**src/rtl/multichannel_delay_line_pkg.sv**
```systemverilog
// Shared constants, FSM state type and lane-extension helper for the
// multichannel delay line.
package multichannel_delay_line_pkg;

    localparam int DATA_SIZE     = 16;
    localparam int FULL_SIZE     = 24;
    localparam int CHANNELS      = 4;
    localparam int MAX_DEPTH     = 16;
    localparam int DEFAULT_DELAY = 4;
    localparam bit SIGN_EXTEND   = 1'b1;

    // Widest lane the extension helper can handle.
    localparam int EXT_MAX = 64;

    typedef enum logic {
        FILL,
        RUN
    } delay_state_t;

    // Extends the low data_size bits of data to EXT_MAX bits; callers slice
    // the result down to their output width.
    function automatic logic [EXT_MAX-1:0] extend_lane(
        input logic [EXT_MAX-1:0] data,
        input int                 data_size,
        input logic               sign_mode
    );
        logic [EXT_MAX-1:0] result;
        logic               msb;
        msb = 1'b0;
        for (int i = 0; i < EXT_MAX; i++) begin
            if (i == data_size - 1) msb = data[i];
        end
        for (int i = 0; i < EXT_MAX; i++) begin
            result[i] = (i < data_size) ? data[i] : (sign_mode & msb);
        end
        return result;
    endfunction

endpackage

```
**src/rtl/multichannel_delay_line_ram.sv**
```systemverilog
// Sample buffer: one write port, one registered read port. A read and a write
// to the same address in the same clock return the previous contents.
module delay_line_ram #(
    parameter int DEPTH = 16,
    parameter int WIDTH = 96,
    parameter int AW    = $clog2(DEPTH)
) (
    input  logic             clk,
    input  logic             reset,
    input  logic             wr_en,
    input  logic [AW-1:0]    wr_addr,
    input  logic [WIDTH-1:0] wr_data,
    input  logic             rd_en,
    input  logic [AW-1:0]    rd_addr,
    output logic [WIDTH-1:0] rd_data
);

    logic [WIDTH-1:0] mem [DEPTH];

    always_ff @(posedge clk) begin
        if (wr_en) mem[wr_addr] <= wr_data;
    end

    always_ff @(posedge clk) begin
        if (reset) begin
            rd_data <= '0;
        end else if (rd_en) begin
            rd_data <= mem[rd_addr];
        end
    end

endmodule

```
**src/rtl/multichannel_delay_line.sv**
```systemverilog
// Multi-lane delay line whose depth is counted in accepted samples; the output
// is gated off while the buffer refills after reset or a delay change.
module multichannel_delay_line
    import multichannel_delay_line_pkg::*;
#(
    parameter int DATA_SIZE     = multichannel_delay_line_pkg::DATA_SIZE,
    parameter int FULL_SIZE     = multichannel_delay_line_pkg::FULL_SIZE,
    parameter int CHANNELS      = multichannel_delay_line_pkg::CHANNELS,
    parameter int MAX_DEPTH     = multichannel_delay_line_pkg::MAX_DEPTH,
    parameter int DEFAULT_DELAY = multichannel_delay_line_pkg::DEFAULT_DELAY,
    parameter bit SIGN_EXTEND   = multichannel_delay_line_pkg::SIGN_EXTEND
) (
    input  logic                             clk,
    input  logic                             reset,
    input  logic [CHANNELS*DATA_SIZE-1:0]    input_data,
    input  logic                             input_valid,
    input  logic                             enable,
    input  logic                             delay_load,
    input  logic [$clog2(MAX_DEPTH+1)-1:0]   delay_value,
    output logic [CHANNELS*FULL_SIZE-1:0]    output_data,
    output logic                             output_valid,
    output logic [$clog2(MAX_DEPTH+1)-1:0]   delay_current,
    output logic                             filling
);

    localparam int DW = $clog2(MAX_DEPTH + 1);
    localparam int PW = $clog2(MAX_DEPTH);
    localparam int WW = CHANNELS * FULL_SIZE;

    delay_state_t       state, state_n;
    logic [DW-1:0]      delay_q, delay_clamped;
    logic [DW-1:0]      fill_cnt, fill_n;
    logic [PW-1:0]      wr_ptr, rd_addr;
    logic [DW:0]        rd_sum;
    logic               rd_en;
    logic               en_q;
    logic [WW-1:0]      wr_word, rd_word;
    logic [EXT_MAX-1:0] lane_wide;

    always_comb begin
        delay_clamped = delay_value;
        if (delay_value == '0) begin
            delay_clamped = DW'(1);
        end else if (delay_value > DW'(MAX_DEPTH)) begin
            delay_clamped = DW'(MAX_DEPTH);
        end
    end

    always_comb begin
        wr_word   = '0;
        lane_wide = '0;
        for (int c = 0; c < CHANNELS; c++) begin
            lane_wide = extend_lane(EXT_MAX'(input_data[c*DATA_SIZE +: DATA_SIZE]),
                                    DATA_SIZE, SIGN_EXTEND);
            wr_word[c*FULL_SIZE +: FULL_SIZE] = lane_wide[FULL_SIZE-1:0];
        end
    end

    // Oldest-sample address: wr_ptr - D modulo MAX_DEPTH, kept non-negative.
    always_comb begin
        rd_sum = (DW+1)'(wr_ptr) + (DW+1)'(MAX_DEPTH) - (DW+1)'(delay_q);
        if (rd_sum >= (DW+1)'(MAX_DEPTH)) begin
            rd_sum = rd_sum - (DW+1)'(MAX_DEPTH);
        end
        rd_addr = PW'(rd_sum);
    end

    always_comb begin
        state_n = state;
        fill_n  = fill_cnt;
        rd_en   = 1'b0;
        if (delay_load) begin
            // A sample arriving with the load is the first fill sample under the new D.
            state_n = FILL;
            fill_n  = '0;
            if (input_valid) begin
                if (delay_clamped == DW'(1)) begin
                    state_n = RUN;
                end else begin
                    fill_n = DW'(1);
                end
            end
        end else if (input_valid) begin
            case (state)
                FILL: begin
                    if (fill_cnt == delay_q - DW'(1)) begin
                        state_n = RUN;
                        fill_n  = '0;
                    end else begin
                        fill_n = fill_cnt + DW'(1);
                    end
                end
                RUN:     rd_en = 1'b1;
                default: ;
            endcase
        end
    end

    always_ff @(posedge clk) begin
        if (reset) begin
            state        <= FILL;
            fill_cnt     <= '0;
            delay_q      <= DW'(DEFAULT_DELAY);
            wr_ptr       <= '0;
            output_valid <= 1'b0;
            en_q         <= 1'b0;
        end else begin
            state        <= state_n;
            fill_cnt     <= fill_n;
            output_valid <= rd_en;
            if (delay_load) delay_q <= delay_clamped;
            if (input_valid) begin
                wr_ptr <= (wr_ptr == PW'(MAX_DEPTH - 1)) ? '0 : wr_ptr + PW'(1);
            end
            if (rd_en) en_q <= enable;
        end
    end

    delay_line_ram #(
        .DEPTH (MAX_DEPTH),
        .WIDTH (WW),
        .AW    (PW)
    ) u_ram (
        .clk     (clk),
        .reset   (reset),
        .wr_en   (input_valid & ~reset),
        .wr_addr (wr_ptr),
        .wr_data (wr_word),
        .rd_en   (rd_en),
        .rd_addr (rd_addr),
        .rd_data (rd_word)
    );

    // rd_word and en_q only change on read cycles, so the output holds otherwise.
    assign output_data   = en_q ? rd_word : '0;
    assign delay_current = delay_q;
    assign filling       = (state == FILL);

endmodule

```
**config.mk**
```make
export PLATFORM = ihp-sg13g2
export DESIGN_NAME = multichannel_delay_line
export DESIGN_NICKNAME = d
export VERILOG_FILES = /design/src/rtl/multichannel_delay_line_pkg.sv /design/src/rtl/multichannel_delay_line_ram.sv /design/src/rtl/multichannel_delay_line.sv
export SDC_FILE = /design/constraint.sdc
export NUM_CORES = 1
export LEC_CHECK = 0
export BUFFER_PORTS_ARGS = -buffer_cell sg13g2_buf_2
export CAP_MARGIN = 20
export CORE_ASPECT_RATIO = 0.5
export CORE_MARGIN = 20
export CORE_UTILIZATION = 30
export CTS_CLUSTER_SIZE = 8
export DETAILED_ROUTE_END_ITERATION = 16
export SYNTH_ARGS = -nofsm -noshare
export SYNTH_HDL_FRONTEND = slang
export SYNTH_SLANG_ARGS = --single-unit
```
**constraint.sdc**
```tcl
create_clock -name clk -period 1.85 [get_ports clk]
set_clock_uncertainty 0.05 [all_clocks]
set_input_delay 0.185 -clock clk [delete_from_list [all_inputs] [get_ports clk]]
set_output_delay 0.185 -clock clk [all_outputs]
set_load 0.005 [all_outputs]
```
Word-level counts from Yosys, hierarchy flattened
Memory sizes are Yosys's and may differ from the RTL's. A register that Yosys moved wholly into a read port is not among the register bits. Index checks and enable logic that the tools add are counted.

Bits in read-only memories: 0. Output and inout port bits: 103. Register bits: 17. Bits in writable memories: 1536. Memories kept: 1. Input bits: 74. Latch bits: 0. Word-level logic and storage cells: 47.

Memories: u_ram.mem (words 16, width 96, rd ports 1, clocked after memory_dff 1, write ports 1, line multichannel_delay_line_ram.sv:18) `logic [WIDTH-1:0] mem [DEPTH];`.

$lt $le $gt $ge: 2. Div/mod/pow operators: 0. Equal/unequal tests: 4. Shifts and indexed selects: 0. Mux-type cells: 22. $add $sub $neg: 6. $mul: 0. Bitwise gates (word level): 3. Reduce and logical (&&, ||, !) cells: 3.

Operators with widths (number): two-way mux 96 bit (1); two-way mux 5 bit (7); two-way mux 1 bit (12); two-way mux 4 bit (2); adder 4 x 5 -> 6 bit (second input constant) (1); greater-or-equal comparator 6 x 5 -> 1 bit (second input constant) (1); subtractor 6 x 5 -> 6 bit (1); adder 5 x 1 -> 5 bit (second input constant) (1); == test 5 x 1 -> 1 bit (second input constant) (1); == test 5 bit (1); greater-than comparator 5 bit (second input constant) (1); logical NOT 5 bit (1); subtractor 5 x 1 -> 5 bit (second input constant) (1); adder 4 x 1 -> 4 bit (second input constant) (1); == test 4 bit (second input constant) (1); subtractor 4 x 1 -> 4 bit (second input constant) (1); != test 2 bit (second input constant) (1); inverter 1 bit (2); AND reduction 2 bit (1); nonzero test 2 bit (1); AND 1 bit (1).

Depth between registers and ports, before layout
Gate-level depths: netlist (run 1).

Depth after elaboration: 7. Mapped depth: 10. Mapped depth without buffers: 6.

Modules after synthesis
A second synthesis (run 1) with hierarchy kept.

Cell total of the unflattened synthesis: 6519. Area, all modules: 144072.2 um^2.

By module, submodules not included: delay_line_ram (times used 1, cells each 6283, area an instance 141211.1 um^2, seq. area each 79949.7 um^2); multichannel_delay_line (times used 1, cells each 236, area an instance 2861.1 um^2, seq. area each 832.8 um^2).

Worst setup path before layout (run 1)
No wires, ideal clock.

Kind: register to register. From: reg wr_ptr[0]. To: reg u_ram.rd_data[94], read port of u_ram.mem. Stages on the path, launching flop included: 11. Path slack: 0.405 ns. Period minus slack after synthesis: 1.445 ns. Data arrival time: 1.275 ns. Library setup time: 0.120 ns. Required time: 1.680 ns. Buffers on the path: 4. Cell sequence: dfrbpq_1 > buf_16 > nand2b_2 > xnor2_1 > buf_8 > buf_16 > buf_16 > mux4_1 > mux2_1 > a22oi_1 > nand2_2.

Cells in the longest elaborated chain, start to end: 4. Elaborated cells between the ends (all ways): 5. Classes of those cells: add/sub: 3; order compare: 1; mux: 1.

RTL lines: from (decl) (line multichannel_delay_line.sv:33) `logic [PW-1:0] wr_ptr, rd_addr;`; from (signal assigned) (line multichannel_delay_line.sv:113) `wr_ptr <= (wr_ptr == PW'(MAX_DEPTH - 1)) ? '0 : wr_ptr + PW'(1);`; adder 4 x 5 -> 6 bit (*) (line multichannel_delay_line.sv:61) `rd_sum = (DW+1)'(wr_ptr) + (DW+1)'(MAX_DEPTH) - (DW+1)'(delay_q);`; subtractor 6 x 5 -> 6 bit (*) (line multichannel_delay_line.sv:61); greater-or-equal comparator 6 x 5 -> 1 bit / subtractor 4 x 1 -> 4 bit (equally long branches) (line multichannel_delay_line.sv:62, multichannel_delay_line.sv:63); two-way mux 4 bit (*) (line multichannel_delay_line.sv:62) `if (rd_sum >= (DW+1)'(MAX_DEPTH)) begin`; to (decl) (line multichannel_delay_line_ram.sv:15) `output logic [WIDTH-1:0] rd_data`.

Every way passes the cells marked *; elsewhere a longest branch is shown, timed or not. A chain may end at the register's enable or synchronous reset.

Worst setup path in the final report (run 1)
From: reg wr_ptr[0]. To: mem u_ram.mem[5][58].

RTL lines (line): to (decl) (multichannel_delay_line_ram.sv:18).

Straight into the memory's write port.

==> impl_metrics.tcl, run 1 <==
set metrics [dict create \
    ys_types 34 \
    drive_gt1_share_pct 12.84 \
    grt_first_pass_wirelength_um 270400 \
    dpl_cell_area_um2 103800 \
    drt_pass1_iterations 4 \
    finalCriticalPeriod_ns 1.830 \
    setup_ws_ns 0.02030 \
    grt_max_degree 17 \
    cp.arrival_ns 2.06 \
    ys.flop_type "dfrbpq_1" \
    max_freq_ghz 0.5465 \
    initial_utilization_pct 30.22 \
    critPathRequiredTime_ns 2.08 \
    p_int_mw 55.21 \
    critical_path.endpoint_type "flip-flop" \
    dpl.hpwl_um 135700 \
    synth.avg_cell_area_um2 28.45 \
    wl_metal2_um 104000 \
    layout.nets 5071 \
    p_per_area_nw_per_um2 578.0 \
    grt_setup_unrepaired "yes" \
    die_width_um 831.7 \
    drcViolationCount 0 \
    rrSetupSlack_ns 0.02 \
    htreeDepth 5 \
    crit_path_frequent_cell "nand2_1" \
    root_buffer "buf_16" \
    crit_fanout 8 \
    synth_area_leaders "dfrbpq_1 58%, mux2_1 22%, mux4_1 10%" \
    max_cap_viol_count 0 \
    finalSetupViolations 0 \
    critical_path_class "reg2reg" \
    fin_tns_setup_ns 0 \
    p_seq_share_pct 54.7 \
    numCtsBuffers 188 \
    row_count 104 \
    clock_path_buffers 4 \
    antenna_found_initial 3 \
    wl_metal3_um 77250 \
    switching_share_pct 16.24 \
    cp_slowest_stage_delay_ns 0.45 \
    place_ws_ns 0.03584 \
    status "finished with violations" \
    io_pins 177 \
    path_buf_inv 3 \
    reg2reg_depth 7 \
    core_area_um2 311200 \
    drv_fanout 1 \
    syn-cell-area_um2 94030 \
    synth_seq_cells 1105 \
    max_slew.worst_pin.slew_ns 0.4936 \
    cts.sinks 1105 \
    synthCells 3305 \
    routed_wl_um 183200 \
    grt_pass1_vias 33170 \
    cpLargestDelayFamily "simple AND/OR/NAND/NOR gates" \
    min_from "reset" \
    crit_chain "buf_1 > nand2_1 > nor3_2 > nand2_1 > buf_8 > buf_4 > mux2_1" \
    cts_tree "built" \
    min_delay_path_depth 3 \
    die_y_um 435.9 \
    timing.rr.end "u_ram.mem[5][58]" \
    io_buffer_count 176 \
    synthToLayoutAreaGrowth_pct 21.33 \
    p_total_mw 65.93 \
    clk_latency_ns 0.41 \
    min_to "delay_current[2]" \
    slowest_stage "nand2_1" \
    ys_seq_area_share_pct 57.57 \
    routabilityCongestion 0.4509 \
    peakVddDrop_uv 16360 \
    gr-total-overflow 0 \
    min_path_type "in2reg" \
    track_usage_pct 6.361 \
    drv_slew 0 \
    synth_area_leader_cell "dfrbpq_1" \
    r2r-start "wr_ptr[0]" \
    clk_pin_slew_ns 0.03 \
    final_area_um2 114100 \
    synth.most_common_cell "mux2_1" \
    hold_viol_final 0 \
    die-area_um2 362500 \
    drt-vias-per-instance 5.949 \
    p_clk_share_pct 35.3 \
    drt-initial-drc-count 1185 \
    synth_top_area_share_pct 57.57 \
    critical_path.startpoint_type "flip-flop" \
    final_util_pct 36.66 \
    num_vias 29810 \
    combPwrFrac_pct 10.0 \
    finalCritPeriodShare_pct 98.90 \
    antenna_left 0 \
    p_switching_mw 10.71 \
    wl_metal4_um 1986 \
    relSlewSlack_pct 80.32 \
    synth_common_cells "1156 x mux2_1, 1105 x dfrbpq_1, 256 x mux4_1" \
    violations "max-fanout violations" \
    drt-wirelength-per-cell_um 36.57 \
    ys_warn_count 1 \
    leakage_nw 13190 \
    taps 0 \
]
-- worst reg2reg max path, delay by kind of cell, from the launching register on --
family / cells / stage delay (ns)
buffers and inverters: 3 / 0.54
flip-flops: 1 / 0.20
multiplexers: 1 / 0.14
AND/OR/NAND/NOR: 3 / 0.78
-- cell usage in the layout (no fill, tap or decap), types with 7 or more instances in the layout --
cell           count
mux4_1           256
buf_1            306
a22oi_1           68
buf_8             73
nor3_1             7
nor2_1            22
buf_2            296
buf_4             52
tiehi           1105
buf_16           203
dfrbpq_1        1101
a21oi_1           11
nand2_1          143
mux2_1          1156
xnor2_1            7
inv_1              7
dlygate4sd3_1     67
nor2b_1           10
and2_1            67
-- per-stage QoR --
| step | instances | hold slack, ns |
|---|---|---|
| 2_1_floorplan | 4409 | 0.2093 |
| 3_3_place_gp | 4737 | 0.2227 |
| 3_5_place_dp | 4737 | 0.2256 |
| 4_1_cts | 5005 | 0.0001945 |
| 5_1_grt | 5008 | 0.01771 |
| 6_report | 5010 | 0.08472 |
-- state kept, by name, indices dropped and copies added, names as in the netlist --
name           flops
fill_cnt           5
delay_current      5
u_ram.rd_data     64
output_valid       1
u_ram.mem       1024
wr_ptr             4
en_q               1
state              1
-- worst max path at each step --
stage / endpoint / startpoint / cells after the start / slack (ns)
floorplan: u_ram.rd_data[94] / wr_ptr[0] / 10 / 0.41
global placement: u_ram.rd_data[79] / delay_current[0] / 9 / 0.03
detailed placement: u_ram.mem[1][59] / wr_ptr[0] / 7 / 0.04
CTS: u_ram.mem[1][59] / wr_ptr[0] / 7 / 0.009
global route: u_ram.mem[5][59] / wr_ptr[0] / 7 / -0.11
finish: u_ram.mem[5][58] / wr_ptr[0] / 7 / 0.02
-- cell type report --
type	instances	area [um^2]
repair buffers	797	8613
clock inverters	1	5.443
multi-input cells	1792	34170
fillers	18380	197100
diodes	2	10.89
inverters	8	47.17
tie cells	1105	8020
flip-flops and latches	1105	54140
clock buffers	200	9072
-- power groups by stage --
stage / registers [mW] / logic (mW) / clock network, mW
floorplan: 35.9 / 5.51 / 0
global placement: 36.2 / 6.32 / 0
detailed placement: 36.3 / 6.40 / 0
CTS: 36.1 / 6.54 / 23.4
global route: 36.2 / 7.00 / 24.3
finish: 36.1 / 6.57 / 23.3
-- routing by layer --
layer	share of wire, %	vias up	GRT usage (%)
Metal1	-	15440	-
Metal2	57	14090	16.12
Metal3	42	271	9.890
Metal4	1.1	0	0.01916
Metal5	0	-	0
-- kinds of logic after synthesis --
| logic type | Yosys count | share of synthesized area (%) |
|---|---|---|
| muxes | 1412 | 32.68 |
| DFF | 1105 | 57.57 |
| buffers and inverters | 407 | 6.084 |
| and+or+nand+nor | 280 | 2.466 |
| AOI/OAI and AO/OA | 88 | 1.001 |
| xor gates and xnor gates | 12 | 0.1853 |
| other | 1 | 0.007719 |
-- repair_timing --
| item | in CTS | in global routing |
|---|---|---|
| resized for setup | 1 | 13 |
| pin swaps | 0 | 2 |
| hold endpoints to repair | 129 | 0 |
| setup endpoints to repair | 86 | 156 |
| setup buffers | 0 | 3 |
| hold buffers | 67 | 0 |
Power figures use the tool's default switching activity.
==> run 2, diff against run 1 <==
Settings changed: CTS_BUF_LIST set to sg13g2_buf_8.
==> run 2 against run 1 <==
  * The flow finishes with violations (max-fanout violations, negative setup slack)
  * Cell count is 0.12% higher
  * Count of clock-buffer cells in the layout is 1 lower
  * Fmax is 1.4% lower
  * Wire length is 0.55% lower
  * Clock power is 39% lower
  * Combinational power hardly changed
  * Sequential power hardly changed
  * Register-to-register slack worse by 0.03 ns
  * Largest power group unchanged
  * Highest routed layer unchanged
==> impl_metrics.tcl, run 2 (same netlist as run 1, synthesis figures left out) <==
set metrics [dict create \
    crit_fanout 8 \
    cts.sinks 1105 \
    die_y_um 435.9 \
    grt_first_pass_wirelength_um 269100 \
    fin_tns_setup_ns -0.01125 \
    finalCriticalPeriod_ns 1.856 \
    cp-startpoint "wr_ptr[0]" \
    relSlewSlack_pct 79.29 \
    final_cell_mix "1156 x mux2_1, 1105 x tiehi, 1101 x dfrbpq_1, 306 x buf_1, 294 x buf_2" \
    drt-wirelength-per-cell_um 36.32 \
    taps 0 \
    io_pins 177 \
    die_width_um 831.7 \
    die-area_um2 362500 \
    antenna_left 0 \
    max_freq_ghz 0.5389 \
    root_buffer "buf_8" \
    critPathRequiredTime_ns 2.13 \
    io_buffer_count 176 \
    max_cap_viol_count 0 \
    track_usage_pct 6.323 \
    top_regs "u_ram.mem x1024, u_ram.rd_data x64" \
    row_count 104 \
    initial_utilization_pct 30.22 \
    place_ws_ns 0.03584 \
    grt_use_metal3_pct 9.879 \
    crit_end "u_ram.mem[5][58]" \
    largest_reg_flops 1024 \
    reg2reg_depth 7 \
    dpl.hpwl_um 135700 \
    timing.rr.end "u_ram.mem[5][58]" \
    hold_viol_final 0 \
    setup_ws_ns -0.005520 \
    grt_max_degree 17 \
    antenna_found_initial 3 \
    min_from "input_data[49]" \
    r2r-start "wr_ptr[0]" \
    grt_busiest_layer "Metal2" \
    peakVddDrop_uv 8136 \
    drv_fanout 1 \
    drt_pass1_iterations 4 \
    holdWs_ns 0.04802 \
    max_slew.worst_pin.slew_ns 0.5194 \
    grt_setup_unrepaired "yes" \
    use_metal4_pct 0.03268 \
    layout.nets 5079 \
    finalSetupViolations 4 \
    clk_latency_ns 0.46 \
    violations "max-fanout violations, negative setup slack" \
    p_per_area_nw_per_um2 516.4 \
    clock_path_buffers 4 \
    drive_gt1_share_pct 12.84 \
    num_vias 29750 \
    p_total_mw 56.73 \
    drt-initial-drc-count 1209 \
    layout_commonest_cell "mux2_1" \
    critical_path_class "reg2reg" \
    core_area_um2 311200 \
    numCtsBuffers 188 \
    drt-vias-per-instance 5.931 \
    fill_cells 18770 \
    gr-total-overflow 0 \
    critical_path.endpoint_type "flip-flop" \
    finalCritPeriodShare_pct 100.3 \
    routed_wl_um 182200 \
    rrSetupSlack_ns -0.006 \
    multiInputGateArea_um2 34170 \
    grt_pass1_vias 33060 \
    synthToLayoutAreaGrowth_pct 16.84 \
    antenna_cells 0 \
    htreeDepth 5 \
    top_register "u_ram.mem" \
    leakage_nw 13300 \
    status "finished with violations" \
    routabilityCongestion 0.4509 \
    min_path_type "in2reg" \
    grtUsagemetal2_pct 15.95 \
    drv_slew 0 \
    cts_tree "built" \
    critical_path.startpoint_type "flip-flop" \
    min_delay_path_depth 3 \
    ff_latch_area_um2 54140 \
    cp.arrival_ns 2.13 \
    drcViolationCount 0 \
    clk_pin_slew_ns 0.03 \
]
[run 2: cell count changes in the layout (fill, tap and decap cells not counted)]
cell           change
buf_16           -200
buf_8            +200
dlygate4sd3_1      +8
antennanp          -2
buf_2              -2
buf_4              +1
inv_8              +1
nor2_1             -1
nor2_2             +1
[run 2: layout make-up]
class                           count  area share, %
Clock buffer                      199          4.273
Sequential cell                  1105          49.28
Timing Repair Buffer              805          7.977
Inverter                            8        0.04294
Clock inverter                      2        0.02147
Multi-Input combinational cell   1792          31.11
Tie cell                         1105          7.300
[run 2: through the flow]
stage	util, %	instances	area (um^2)
2_1_floorplan	-	4409	102000
3_3_place_gp	33.36	4737	103800
3_5_place_dp	33.36	4737	103800
4_1_cts	35.27	5013	109700
5_1_grt	35.31	5016	109900
6_report	35.31	5016	109900
[run 2: power by group]
part | switching [mW] | internal [mW]
clock | 6.21 | 7.94
sequential | 0.799 | 35.2
combinational | 2.34 | 4.25
[run 2: worst max-delay path, stage by stage, from the launching register on]
cell	delay, ns
dfrbpq_1	0.20
buf_1	0.17
nand2_1	0.18
nor3_2	0.15
nand2_1	0.47
buf_8	0.23
buf_4	0.12
mux2_1	0.14
[run 2: worst min path at each step]
stage | to | slack (ns)
detailed placement | u_ram.rd_data[77] | 0.23
global placement | u_ram.rd_data[77] | 0.22
global route | u_ram.mem[5][55] | 0.008
finish | u_ram.mem[0][73] | 0.05
CTS | u_ram.mem[5][55] | 0.002
floorplan | u_ram.rd_data[0] | 0.21
[run 2: repair_timing]
action	4_1_cts	5_1_grt
gates resized for setup	1	17
setup buffers	0	3
cloned	0	0
setup endpoints to repair	87	177
pin swaps	0	2
hold buffers	75	0
hold endpoints to repair	322	0
[run 2: routing by layer]
metal | routed length [um] | vias to the layer above
Metal4 | 1919 | 0
Metal2 | 103200 | 14010
Metal5 | 0 | -
Metal1 | - | 15470
Metal3 | 77030 | 269
==> run 3, diff against run 2 <==
Settings changed: RECOVER_POWER set to 100.
==> run 3 against run 2 <==
  * Critical endpoint is now u_ram.mem[10][74]
  * Setup slack got worse by 0.0064 ns
  * Utilization fell by 0.13 points
  * Power barely moved
  * Non-clock buffer count did not move
  * Via count fell by 0.22%
  * Sequential share of layout area rose by 0.19 points
  * The flow still finishes with violations (max-fanout violations, negative setup slack)
  * Die area did not move
  * Largest power group unchanged
  * Critical path depth rose by 1
==> impl_metrics.tcl, run 3 (same netlist as run 1, synthesis figures left out) <==
set metrics [dict create \
    status "finished with violations" \
    violations "max-fanout violations, negative setup slack" \
    layout.nets 5079 \
    numCtsBuffers 188 \
    drv_fanout 1 \
    wl_metal4_um 1721 \
    routed_wl_um 182200 \
    final_util_pct 35.17 \
    crit_end "u_ram.mem[10][74]" \
    final_area_um2 109400 \
    critical_path.startpoint_type "flip-flop" \
    hold_viol_final 0 \
    critical_path_class "reg2reg" \
    post-place-cells 4737 \
    finalCritPeriodShare_pct 100.6 \
    track_usage_pct 6.323 \
    clock_path_buffers 4 \
    initial_utilization_pct 30.22 \
    cts.sinks 1105 \
    top_regs "u_ram.mem x1024, u_ram.rd_data x64" \
    core_area_um2 311200 \
    dpl.hpwl_um 135700 \
    antenna_cells 0 \
    critPathRequiredTime_ns 2.12 \
    grt_pass1_vias 33060 \
    final_cell_mix "1156 x mux2_1, 1105 x tiehi, 1102 x dfrbpq_1, 399 x buf_1, 262 x buf_8" \
    row_count 104 \
    io_buffer_count 176 \
    gr-total-overflow 0 \
    root_buffer "buf_8" \
    slowest_stage "buf_1" \
    fin_cells 5016 \
    grt_max_degree 17 \
    num_vias 29690 \
    leakage_nw 13310 \
    die-area_um2 362500 \
    htreeDepth 5 \
    cts_tree "built" \
    synthToLayoutAreaGrowth_pct 16.40 \
    cp-startpoint "wr_ptr[1]" \
    crit_fanout 8 \
    fin_tns_setup_ns -0.05472 \
    max_slew.worst_pin.slew_ns 0.5156 \
    clk_latency_ns 0.46 \
    p_per_area_nw_per_um2 518.0 \
    reg2reg_depth 8 \
    io_pins 177 \
    layout_commonest_cell "mux2_1" \
    crit_chain "buf_1 > inv_2 > nor3_1 > nand2b_1 > nor2_1 > buf_8 > buf_1 > mux2_1" \
    drt-vias-per-instance 5.918 \
    p_total_mw 56.69 \
    die_y_um 435.9 \
    timing.rr.end "u_ram.mem[10][74]" \
    antenna_left 0 \
    place_ws_ns 0.03584 \
    dpl_cell_area_um2 103800 \
    routabilityCongestion 0.4509 \
    drv_slew 0 \
    drt-initial-drc-count 1173 \
    drt_pass1_iterations 4 \
    antenna_found_initial 3 \
    peakVddDrop_uv 8086 \
    setup_ws_ns -0.01192 \
    drive_gt1_share_pct 10.91 \
    cp.arrival_ns 2.14 \
    drt-wirelength-per-cell_um 36.32 \
    relSlewSlack_pct 79.44 \
    grt_first_pass_wirelength_um 269100 \
    rrSetupSlack_ns -0.01 \
    cp_slowest_stage_delay_ns 0.29 \
    grt_setup_unrepaired "yes" \
    min_path_type "in2reg" \
    wl_metal2_um 103500 \
    drcViolationCount 0 \
    crit_path_frequent_cell "buf_1" \
    max_freq_ghz 0.5371 \
    die_width_um 831.7 \
    r2r-start "wr_ptr[1]" \
    holdWs_ns 0.04890 \
    finalCriticalPeriod_ns 1.862 \
    largest_reg_flops 1024 \
    max_cap_viol_count 0 \
    critical_path.endpoint_type "flip-flop" \
    finalSetupViolations 12 \
    clk_pin_slew_ns 0.04 \
    taps 0 \
    top_register "u_ram.mem" \
    wl_metal3_um 76940 \
]
[run 3: routing by layer]
metal | vias to the layer above | GRT usage, % | part of all wire [%]
Metal1 | 15470 | - | -
Metal2 | 13960 | 15.95 | 57
Metal3 | 255 | 9.879 | 42
Metal4 | 0 | 0.03268 | 0.94
Metal5 | - | 0 | 0
[run 3: final cells by class]
class / instances / area [um^2]
clock inverter: 2 / 23.59
multi-input combinational: 1792 / 34160
tie: 1105 / 8020
inverter: 8 / 47.17
fill: 18820 / 201700
timing repair buffer: 805 / 8366
sequential: 1105 / 54140
clock buffer: 199 / 4694
[run 3: power breakdown]
group          total (mW)  internal [mW]  switching (mW)
logic                6.54           4.21            2.33
registers            36.0           35.2           0.799
clock network        14.2           7.94            6.21
total                56.7           47.3            9.34
[run 3: worst min-delay path by stage]
stage | from | endpoint | slack (ns) | cells past startpoint
after floorplan | u_ram.rd_data[0] | u_ram.rd_data[0] | 0.21 | 2
after global placement | u_ram.rd_data[77] | u_ram.rd_data[77] | 0.22 | 2
after detailed placement | u_ram.rd_data[77] | u_ram.rd_data[77] | 0.23 | 2
after CTS | input_data[39] | u_ram.mem[5][55] | 0.002 | 3
after global routing | input_data[39] | u_ram.mem[5][55] | 0.008 | 3
final | input_data[49] | u_ram.mem[0][73] | 0.05 | 3
[run 3: critical path, delay by kind of cell, from the launching register on]
kind                   cells  cell delay, ns
buffers and inverters      4            0.66
DFF                        1            0.21
muxes                      1            0.24
and+or+nand+nor            3            0.55
[run 3: repair_timing]
action | 4_1_cts | 5_1_grt
hold buffers | 75 | 0
hold endpoints to repair | 322 | 0
pin swaps | 0 | 2
endpoints found under the setup margin | 87 | 177
resized for setup | 1 | 17
setup buffers | 0 | 3
